==> src/rtl/serial_mul_driver.sv <==
// Operand serializer and product collector for the bit-serial multiplier.
// Streams operands LSB-first, accumulates 2-bit product digits, then flushes multiplier state.
module serial_mul_driver #(
    parameter int DATA_WIDTH   = 8,
    parameter int PROD_WIDTH   = 2 * DATA_WIDTH,
    parameter int MUL_LATENCY  = 0,
    parameter int FLUSH_CYCLES = DATA_WIDTH
) (
    input  logic                  i_clk,
    input  logic                  i_arstn,
    input  logic                  i_valid,
    output logic                  o_ready,
    input  logic [DATA_WIDTH-1:0] i_op_a,
    input  logic [DATA_WIDTH-1:0] i_op_b,
    output logic                  o_mul_valid,
    output logic                  o_mul_a,
    output logic                  o_mul_b,
    input  logic [1:0]            i_mul_product,
    output logic                  o_done,
    output logic [PROD_WIDTH-1:0] o_result
);

    localparam int S    = PROD_WIDTH + MUL_LATENCY;
    localparam int CMAX = (S > FLUSH_CYCLES) ? S : FLUSH_CYCLES;
    localparam int CW   = $clog2(CMAX + 1);

    typedef enum logic [1:0] {IDLE, STREAM, FLUSH} state_t;

    state_t                state, state_nx;
    logic [CW-1:0]         cnt, cnt_nx;
    logic [DATA_WIDTH-1:0] sh_a, sh_a_nx, sh_b, sh_b_nx;
    logic [PROD_WIDTH-1:0] acc, acc_nx, result_nx, acc_sum;
    logic                  done_nx, mul_valid_nx, mul_a_nx, mul_b_nx;
    logic                  last_stream, last_flush, digit_en;
    logic [CW-1:0]         digit_k;

    // Digits above the result width fall off the top: accumulation is modulo 2^PROD_WIDTH.
    function automatic logic [PROD_WIDTH-1:0] acc_digit(
        input logic [PROD_WIDTH-1:0] acc_in,
        input logic [1:0]            digit,
        input logic [CW-1:0]         k
    );
        logic [PROD_WIDTH-1:0] ext;
        ext = {{(PROD_WIDTH-2){1'b0}}, digit};
        return acc_in + (ext << k);
    endfunction

    assign last_stream = (cnt == CW'(S - 1));
    assign last_flush  = (cnt == CW'(FLUSH_CYCLES - 1));
    assign digit_en    = (int'({1'b0, cnt}) >= MUL_LATENCY);
    assign digit_k     = cnt - CW'(MUL_LATENCY);
    assign acc_sum     = digit_en ? acc_digit(acc, i_mul_product, digit_k) : acc;
    assign o_ready     = (state == IDLE);

    always_ff @(posedge i_clk or negedge i_arstn) begin
        if (!i_arstn) begin
            state       <= IDLE;
            cnt         <= '0;
            sh_a        <= '0;
            sh_b        <= '0;
            acc         <= '0;
            o_result    <= '0;
            o_done      <= 1'b0;
            o_mul_valid <= 1'b0;
            o_mul_a     <= 1'b0;
            o_mul_b     <= 1'b0;
        end else begin
            state       <= state_nx;
            cnt         <= cnt_nx;
            sh_a        <= sh_a_nx;
            sh_b        <= sh_b_nx;
            acc         <= acc_nx;
            o_result    <= result_nx;
            o_done      <= done_nx;
            o_mul_valid <= mul_valid_nx;
            o_mul_a     <= mul_a_nx;
            o_mul_b     <= mul_b_nx;
        end
    end

    always_comb begin
        state_nx = state;
        cnt_nx   = cnt;
        case (state)
            IDLE: begin
                if (i_valid) begin
                    state_nx = STREAM;
                    cnt_nx   = '0;
                end
            end
            STREAM: begin
                if (last_stream) begin
                    state_nx = FLUSH;
                    cnt_nx   = '0;
                end else begin
                    cnt_nx = cnt + 1'b1;
                end
            end
            FLUSH: begin
                if (last_flush) begin
                    state_nx = IDLE;
                    cnt_nx   = '0;
                end else begin
                    cnt_nx = cnt + 1'b1;
                end
            end
            default: begin
                state_nx = IDLE;
                cnt_nx   = '0;
            end
        endcase
    end

    // Outputs are computed one cycle ahead so every o_mul_* comes straight from a flop.
    always_comb begin
        sh_a_nx      = sh_a;
        sh_b_nx      = sh_b;
        acc_nx       = acc;
        result_nx    = o_result;
        done_nx      = 1'b0;
        mul_valid_nx = 1'b0;
        mul_a_nx     = 1'b0;
        mul_b_nx     = 1'b0;
        case (state)
            IDLE: begin
                if (i_valid) begin
                    sh_a_nx      = i_op_a >> 1;
                    sh_b_nx      = i_op_b >> 1;
                    mul_a_nx     = i_op_a[0];
                    mul_b_nx     = i_op_b[0];
                    mul_valid_nx = 1'b1;
                    acc_nx       = '0;
                end
            end
            STREAM: begin
                mul_valid_nx = 1'b1;
                acc_nx       = acc_sum;
                if (last_stream) begin
                    result_nx = acc_sum;
                    done_nx   = 1'b1;
                end else begin
                    mul_a_nx = sh_a[0];
                    mul_b_nx = sh_b[0];
                    sh_a_nx  = sh_a >> 1;
                    sh_b_nx  = sh_b >> 1;
                end
            end
            FLUSH: begin
                mul_valid_nx = !last_flush;
            end
            default: begin
                mul_valid_nx = 1'b0;
            end
        endcase
    end

endmodule

==> config.mk <==
export PLATFORM = asap7
export DESIGN_NAME = serial_mul_driver
export DESIGN_NICKNAME = d
export VERILOG_FILES = /design/src/rtl/serial_mul_driver.sv
export SDC_FILE = /design/constraint.sdc
export NUM_CORES = 1
export LEC_CHECK = 0
export ABC_AREA = 1
export BUFFER_PORTS_ARGS = -buffer_cell BUFx4_ASAP7_75t_R
export CORE_ASPECT_RATIO = 1.75
export CORE_MARGIN = 1
export CORE_UTILIZATION = 50
export CORNER = TC
export CTS_CLUSTER_DIAMETER = 15
export DETAILED_ROUTE_END_ITERATION = 7
export GPL_ROUTABILITY_DRIVEN = 1
export PLACE_DENSITY = 0.77
export SLEW_MARGIN = 10
export SYNTH_ARGS = -nofsm -noshare
export SYNTH_HDL_FRONTEND = slang
export SYNTH_SLANG_ARGS = --single-unit
==> constraint.sdc <==
# times in ps, capacitances in fF
create_clock -name i_clk -period 450 [get_ports i_clk]
set_clock_uncertainty 20 [all_clocks]
set_input_delay 22.5 -clock i_clk [delete_from_list [all_inputs] [get_ports i_clk]]
set_output_delay 22.5 -clock i_clk [all_outputs]
set_load 3 [all_outputs]
==> flow_summary_export.csv, run 1 <==
group,metric,value,unit
synth,synthCells,489,
worst_setup_path,worstPathMaxFanout,14,
worst_setup_path,critPathKind,"flip-flop to flip-flop",
routing,firstDrtPassIters,4,
power_and_ir_drop,peakVddDrop,3.44,mV
sta,drv_slew,0,
synth,synth_ff_type,"DFFASRHQNx1",
flow_run,max_cap_violations,0,
floorplan,core,126,µm²
finish,final_util,0.613,
finish,diodes,0,
floorplan,rows,55,
finish,final_net_count,642,
sta,fmax,2.38,GHz
synth,ys.warnings.count,1,
clocking,cts_tree,"built",
power_and_ir_drop,power_density,13500,nW/µm²
synth,postSynthAreaPerCell,0.131,µm²
finish,drive_gt1_frac,0.250,
floorplan,ios,42,
global_route,grt_max_degree,58,
clocking,cts_sinks,57,
synth,ys_ff_latch,57,
floorplan,start_util,0.509,
placement,place_congestion,0.636,
sta,worstMarginPinSlew,125,ps
sta,rsz0062_at_grt,"false",
synth,yosysSeqAreaShare,0.338,
finish,final_area,77.2,µm²
worst_setup_path,crit_required,472,ps
clocking,cts-root-buf,"BUFx4",
routing,dr.first_iter.drc_count,78,
global_route,gr-total-overflow,0,
sta,max_slew_margin,0.609,
finish,syn_to_final_growth,20.6,%
synth,synth.distinct_cells,34,
clocking,htreeDepth,3,
routing,avgRoutedWirePerCell,1.79,µm
clocking,path_clk_slew,21,ps
clocking,cts-buffers-inserted,9,
placement,dpl_cell_area,72.9,µm²
sta,post-route-min-period,420,ps
worst_setup_path,cp.arrival,443,ps
floorplan,die_h,17.0,µm
floorplan,dieWidth,10.6,µm
placement,placedCellCount,685,
global_route,grt_pass1_vias,4488,
sta,finalSetupViolations,0,
placement,portBuffers,41,
routing,drc_errors,0,
min_path,holdPathStages,4,
clocking,clk_latency,63,ps
placement,dp.final_hpwl,1040,µm
sta,final_hold_viol_count,0,
min_path,hp-class,"input pin to flip-flop",
worst_setup_path,start_kind,"flip-flop",
finish,final_cell_mix,"72 x INVx1, 71 x NOR2x1, 57 x DFFASRHQNx1, 57 x TIEHIx1, 56 x NAND2x1",
global_route,grt_pass1_wl,2110,µm
global_route,grt_util_all_layers,0.0947,
sta,fin_setup_tns,0,ps
finish,final_common_cell,"INVx1",
outcome,outcome,"finished clean",
synth,synthArstFlopShare,1.00,
clocking,cts_buffer_depth,2,
worst_setup_path,reg2reg_depth,13,
floorplan,dieArea,179,µm²
routing,totalWireLength,1320,µm
sta,fin_crit_sh,0.934,
power_and_ir_drop,leakage,0.0544,µW
finish,final_cells,734,
routing,viasPerCell,6.16,
synth,syn-cell-area,64.0,µm²
finish,n_fill_cell,674,
routing,vias,4519,
worst_setup_path,end_kind,"flip-flop",
routing,ant_nets,0,
## worst paths after layout
kind | from | endpoint | slack, ps
worst max-delay path | cnt[3] | o_result[14] | 30
worst min-delay path | i_op_b[4] | sh_b[3] | 2
worst max register to register | cnt[3] | o_result[14] | 30
worst min register to register | sh_b[0] | sh_b[0] | 50
max in group asynchronous | i_arstn | sh_b[1] | 360
min in group asynchronous | i_arstn | o_result[12] | 13
## what timing repair did
item	CTS	global route
hold endpoints to repair	74	4
hold buffers	30	4
setup buffers	0	0
## synthesized netlist by cell type, drive strengths merged (2+ instances only)
master,instances,area share
AND2,7,0.0096
AND3,7,0.0096
AO21,38,0.052
AO32,12,0.022
AOI21,28,0.051
BUF,18,0.025
DFFASRHQN,57,0.34
INV,77,0.055
MAJ,2,0.0041
NAND2,60,0.086
NAND3,23,0.064
NOR2,73,0.10
NOR3,4,0.010
OA21,4,0.0064
OA211,2,0.0036
OAI21,39,0.071
OAI22,4,0.0091
XNOR2,3,0.0075
XOR2,25,0.063
## sequential cells by signal (all words and copies together) (netlist names)
signal,flops
acc,16
o_result,16
sh_a,7
sh_b,7
cnt,5
state,2
o_done,1
o_mul_a,1
o_mul_b,1
o_mul_valid,1
## stage by stage
stage / hold WS [ps] / total power [µW] / setup WS [ps]
CTS: 0.0417 / 1040 / 32.2
finish: 2.07 / 1040 / 29.5
floorplan: -18.7 / 813 / 55.8
global route: 0.00520 / 1080 / 14.3
detailed placement: 32.6 / 912 / 31.5
global placement: 33.0 / 905 / 35.6
## area by class of cell
| class | count | area (µm²) | area share |
|---|---|---|---|
| multi-input cells | 336 | 37.2 | 0.482 |
| flip-flops and latches | 57 | 21.6 | 0.280 |
| repair buffers | 82 | 7.38 | 0.0955 |
| inverters | 77 | 3.54 | 0.0459 |
| well taps | 110 | 3.21 | 0.0415 |
| tie cells | 57 | 2.49 | 0.0323 |
| clock buffers | 12 | 1.50 | 0.0194 |
| clock inverters | 3 | 0.262 | 0.00340 |
## per-layer routing
metal	vias to the layer above	global-route usage	wire length, µm
M7	-	0	0
M5	0	0.0326	50
M4	41	0.0223	85
M6	0	0	0
M1	1771	-	-
M2	2529	0.158	379
M3	178	0.239	802
## critical path, cell delays in order, from the launching register on
cell and delay [ps]:
DFFASRHQNx1 72, AND2x2 61, INVx1 38, NOR3x1 26, OAI21x1 16, NAND2x1 32, NOR2x1 18, NAND2x1 26
INVx1 15, NAND2x1 14, NOR2x1 14, OAI21x1 15, NAND2x1 15, AOI21x1 14
## cell families after synthesis
group,count (synthesis),share of synthesized area
simple gates,176,0.283
flops,57,0.338
xor+xnor,28,0.0701
compound gates,129,0.221
fa+ha+maj,3,0.00729
other cells,1,0.000683
buf+inv,95,0.0802
## power breakdown
group          switching [µW]  leakage (µW)  internal [µW]  total (µW)
combinational             384        0.0427            262         646
clock                    59.6       0.00223           65.0         125
sequential               49.3       0.00944            223         272
No activity file was read; power rests on OpenSTA's default activity.
==> run 2: changes to the inputs <==
REMOVE_ABC_BUFFERS = 1   (was default)
==> flow_summary_export.csv, run 2 (synthesis gave the netlist of run 1 again) <==
group,metric,value,unit
outcome,outcome,"finished clean",
clocking,clk_latency,63,ps
routing,vias,4537,
global_route,grt_util_all_layers,0.0954,
worst_setup_path,critPathKind,"flip-flop to flip-flop",
power_and_ir_drop,p_comb_frac,0.623,
sta,fmax,2.41,GHz
sta,finalSetupViolations,0,
finish,syn_to_final_growth,20.9,%
finish,final_util,0.615,
flow_run,max_cap_violations,0,
sta,max_slew_margin,0.215,
clocking,cts_tree,"built",
finish,final_cells,736,
clocking,cts_sinks,57,
min_path,holdPathStages,4,
clocking,cts_resized,0,
finish,final_net_count,643,
finish,final_cell_mix,"72 x INVx1, 71 x NOR2x1, 57 x DFFASRHQNx1, 57 x TIEHIx1, 56 x NAND2x1",
routing,firstDrtPassIters,3,
worst_setup_path,cp.arrival,436,ps
power_and_ir_drop,swShare,0.478,
power_and_ir_drop,internal-power,545,µW
worst_setup_path,end_kind,"flip-flop",
global_route,gr-total-overflow,0,
power_and_ir_drop,switchingPower,499,µW
floorplan,dieWidth,10.6,µm
clocking,cts-root-buf,"BUFx4",
floorplan,ios,42,
routing,totalWireLength,1320,µm
min_path,hp-class,"input pin to flip-flop",
finish,seq_area,21.6,µm²
routing,drc_errors,0,
worst_setup_path,reg2reg_depth,11,
finish,final_common_cell,"INVx1",
routing,viasPerCell,6.16,
worst_setup_path,reg2reg_to,"acc[14]",
sta,worstMarginPinSlew,251,ps
finish,diodes,0,
clocking,cts-buffers-inserted,9,
routing,dr.first_iter.drc_count,84,
routing,avgRoutedWirePerCell,1.79,µm
finish,multi_input_area,37.2,µm²
global_route,top_usage_layer,"M3",
sta,fin_crit_sh,0.922,
global_route,grt_use_m3,0.245,
worst_setup_path,start_kind,"flip-flop",
global_route,grt_pass1_vias,4477,
floorplan,rows,55,
global_route,m2_usage,0.158,
power_and_ir_drop,seqPwrFrac,0.261,
worst_setup_path,rrSetupSlack,35,ps
global_route,gr-usage-m4,0.0223,
placement,dp_slack,34.6,ps
sta,final_hold_viol_count,0,
min_path,min_from,"i_op_b[6]",
power_and_ir_drop,leakage,0.0544,µW
sta,rsz0062_at_grt,"false",
finish,n_fill_cell,691,
finish,drive_gt1_frac,0.252,
sta,holdWs,1.54,ps
sta,fin_ws,35.2,ps
finish,top_regs,"acc: 16 flops, o_result: 16 flops",
global_route,grt_max_degree,58,
floorplan,core,126,µm²
clocking,htreeDepth,3,
worst_setup_path,reg2reg_from,"cnt[1]",
placement,portBuffers,41,
sta,drv_slew,0,
clocking,cts_setup_buffers,0,
floorplan,dieArea,179,µm²
worst_setup_path,worstPathMaxFanout,6,
clocking,cts_buffer_depth,2,
placement,place_congestion,0.624,
clocking,path_clk_slew,21,ps
sta,post-route-min-period,415,ps
power_and_ir_drop,peakVddDrop,3.39,mV
worst_setup_path,crit_required,472,ps
placement,dp.final_hpwl,1030,µm
global_route,grt_pass1_wl,2140,µm
placement,placedCellCount,688,
floorplan,start_util,0.509,
power_and_ir_drop,power_density,13500,nW/µm²
min_path,holdPathEnd,"sh_b[5]",
floorplan,die_h,17.0,µm
routing,ant_nets,0,
power_and_ir_drop,clkPwrFrac,0.116,
run 2: changes by cell type in the layout (fill, tap and decap cells not counted), sizes merged:
cell	change
INV	+1
CKINVDC	+1
run 2: how the worst max path moves through the flow:
stage	from	to	cells past startpoint
6_report	cnt[1]	acc[14]	11
5_1_grt	cnt[1]	acc[12]	10
4_1_cts	cnt[1]	acc[12]	10
3_5_place_dp	cnt[1]	acc[8]	10
3_3_place_gp	cnt[1]	o_result[14]	12
2_1_floorplan	state[1]	sh_a[0]	8
run 2: power by group through the flow:
stage	combinational [µW]	sequential, µW	clock (µW)
2_1_floorplan	506	285	0
3_3_place_gp	631	275	0
3_5_place_dp	638	276	0
4_1_cts	648	272	121
5_1_grt	676	276	127
6_report	651	272	121
run 2: final cells by class:
class,count,share of cell area
Multi-Input combinational cell,336,0.481
Sequential cell,57,0.279
Timing Repair Buffer,83,0.0955
Tap cell,110,0.0414
Clock inverter,5,0.00829
Clock buffer,11,0.0168
Inverter,77,0.0458
Tie cell,57,0.0322
run 2: layer usage:
layer  up-vias  wire length, µm
M1        1774                -
M2        2500              371
M3         222              829
M4          41               80
M5           0               38
M6           0                0
M7           -                0
run 2: what timing repair did:
item                                   4_1_cts  5_1_grt
endpoints found under the hold margin       74        1
hold buffers                                31        1
setup endpoints to repair                    0        0
run 2: worst max-delay path, stage by stage, from the launching register on:
cell         delay (ps)
DFFASRHQNx1          89
NAND3x1              39
NOR2x1               28
NAND3x1              41
FAx1                 49
INVx1                30
NOR2x1               19
OAI21x1              21
NOR2x1               15
OAI21x1              14
NAND2x1              14
OAI21x1              14
run 2: through the flow:
step | instance area (µm²) | TNS, ps | power [µW]
after global placement | 73.1 | 0 | 906
after global routing | 77.4 | 0 | 1080
after detailed placement | 73.1 | 0 | 914
after CTS | 77.3 | 0 | 1040
after floorplan | 64.9 | -1243 | 791
final | 77.4 | 0 | 1040
==> run 3: changes to the inputs <==
CELL_PAD_IN_SITES_DETAIL_PLACEMENT = 1   (was default)
CELL_PAD_IN_SITES_GLOBAL_PLACEMENT = 1   (was default)
CORE_UTILIZATION = 49   (was 50)
PLACE_DENSITY = 0.9   (was 0.77)
==> flow_summary_export.csv, run 3 (synthesis gave the netlist of run 1 again) <==
group,metric,value,unit
worst_setup_path,end_kind,"flip-flop",
placement,place_congestion,0.613,
worst_setup_path,crit_path_frequent_cell,"OAI21x1",
clocking,cts_sinks,57,
sta,fin_crit_sh,0.965,
placement,placedCellCount,687,
global_route,grt_use_m3,0.278,
clocking,cts-root-buf,"BUFx4",
worst_setup_path,slowest_stage,"DFFASRHQNx1",
sta,fin_ws,15.7,ps
worst_setup_path,slowest_delay,90,ps
global_route,top_usage_layer,"M3",
clocking,htreeDepth,3,
global_route,grt_pass1_wl,2470,µm
finish,final_cell_mix,"72 x INVx1, 71 x NOR2x1, 57 x DFFASRHQNx1, 57 x TIEHIx1, 56 x NAND2x1",
clocking,path_clk_slew,25,ps
finish,final_net_count,650,
routing,vias,4706,
finish,top_regs,"acc: 16 flops, o_result: 16 flops",
finish,final_cells,743,
placement,dp.final_hpwl,1130,µm
worst_setup_path,worstPathCellList,"BUFx3 -> NOR2x1 -> NAND3x1 -> AOI21x1 -> NAND2x1 -> INVx1 -> OAI21x1 -> OAI21x1 -> INVx1 -> AOI21x1 -> OAI21x1 -> NAND2x1 -> OAI21x1",
finish,diodes,0,
finish,n_fill_cell,989,
worst_setup_path,worstPathMaxFanout,6,
finish,drive_gt1_frac,0.261,
global_route,m2_usage,0.176,
sta,post-route-min-period,434,ps
global_route,gr-usage-m4,0.0218,
clocking,cts_tree,"built",
placement,dp_slack,24.8,ps
finish,final_common_cell,"INVx1",
routing,drc_errors,0,
outcome,outcome,"finished clean",
floorplan,rows,55,
sta,worstMarginPinSlew,118,ps
floorplan,dieArea,182,µm²
routing,ant_nets,0,
clocking,cts-buffers-inserted,9,
worst_setup_path,crit_required,472,ps
min_path,hp-class,"input pin to flip-flop",
clocking,cts_buffer_depth,2,
clocking,clk_latency,64,ps
sta,final_hold_viol_count,0,
sta,rsz0062_at_grt,"false",
sta,finalSetupViolations,0,
finish,syn_to_final_growth,22.2,%
routing,firstDrtPassIters,3,
flow_run,max_cap_violations,0,
worst_setup_path,critPathKind,"flip-flop to flip-flop",
placement,portBuffers,41,
sta,max_slew_margin,0.631,
routing,totalWireLength,1560,µm
routing,avgRoutedWirePerCell,2.10,µm
power_and_ir_drop,power_density,13400,nW/µm²
floorplan,start_util,0.502,
worst_setup_path,start_kind,"flip-flop",
power_and_ir_drop,peakVddDrop,3.44,mV
floorplan,core,128,µm²
floorplan,die_h,17.1,µm
clocking,cts_resized,0,
global_route,grt_max_degree,58,
power_and_ir_drop,leakage,0.0553,µW
routing,dr.first_iter.drc_count,83,
worst_setup_path,cp.arrival,456,ps
global_route,grt_pass1_vias,4788,
routing,viasPerCell,6.33,
sta,fmax,2.30,GHz
global_route,grt_util_all_layers,0.108,
floorplan,ios,42,
global_route,gr-total-overflow,0,
sta,drv_slew,0,
floorplan,dieWidth,10.6,µm
-- run 3: per-stage QoR --
step / TNS [ps] / utilization / total power [µW] / hold WS (ps) / cell area (µm²)
3_3_place_gp: 0 / 0.573 / 905 / 33.9 / 73.1
6_report: 0 / 0.614 / 1050 / 4.57 / 78.3
5_1_grt: 0 / 0.614 / 1080 / 2.65 / 78.3
3_5_place_dp: 0 / 0.573 / 917 / 34.1 / 73.1
4_1_cts: 0 / 0.606 / 1040 / 0.116 / 77.2
2_1_floorplan: -1243 / - / 791 / -18.7 / 64.9
-- run 3: worst paths after layout --
path	startpoint	endpoint	depth (start not counted)	slack, ps
min in group asynchronous	i_arstn	o_result[8]	6	17
max in group asynchronous	i_arstn	acc[14]	8	295
setup reg to reg	cnt[1]	acc[11]	13	16
hold reg to reg	o_result[10]	o_result[10]	3	49
setup / recovery	cnt[1]	acc[11]	13	16
hold / removal	i_op_a[6]	sh_a[5]	4	5
-- run 3: cell type report --
class                   instances  area (µm²)  share of cell area
repair buffers                 90        8.38               0.107
clock buffers                   9       0.919              0.0117
inverters                      77        3.54              0.0453
clock inverters                 7       0.860              0.0110
tie cells                      57        2.49              0.0319
multi-input cells             336        37.2               0.476
flip-flops and latches         57        21.6               0.276
well taps                     110        3.21              0.0410
-- run 3: where the power goes --
part / internal, µW / total [µW] / switching (µW)
logic: 267 / 660 / 394
registers: 223 / 275 / 52.2
clock network: 44.5 / 113 / 68.2
-- run 3: layer usage --
layer  up-vias  wire length (µm)
M1        1788                 -
M6           0                 0
M7           -                 0
M3         193               996
M2        2688               439
M4          37                76
M5           0                46
-- run 3: repair_timing --
| action | in CTS | in global routing |
|---|---|---|
| setup buffers | 0 | 0 |
| hold endpoints to repair | 75 | 8 |
| hold buffers | 33 | 5 |
-- run 3: worst max-delay path, delay by kind of cell (launching register included) --
kind	cells	cell delay [ps]
AND/OR/NAND/NOR	4	100
flip-flops	1	90
AO/OA/AOI/OAI	6	122
buffers and inverters	3	77
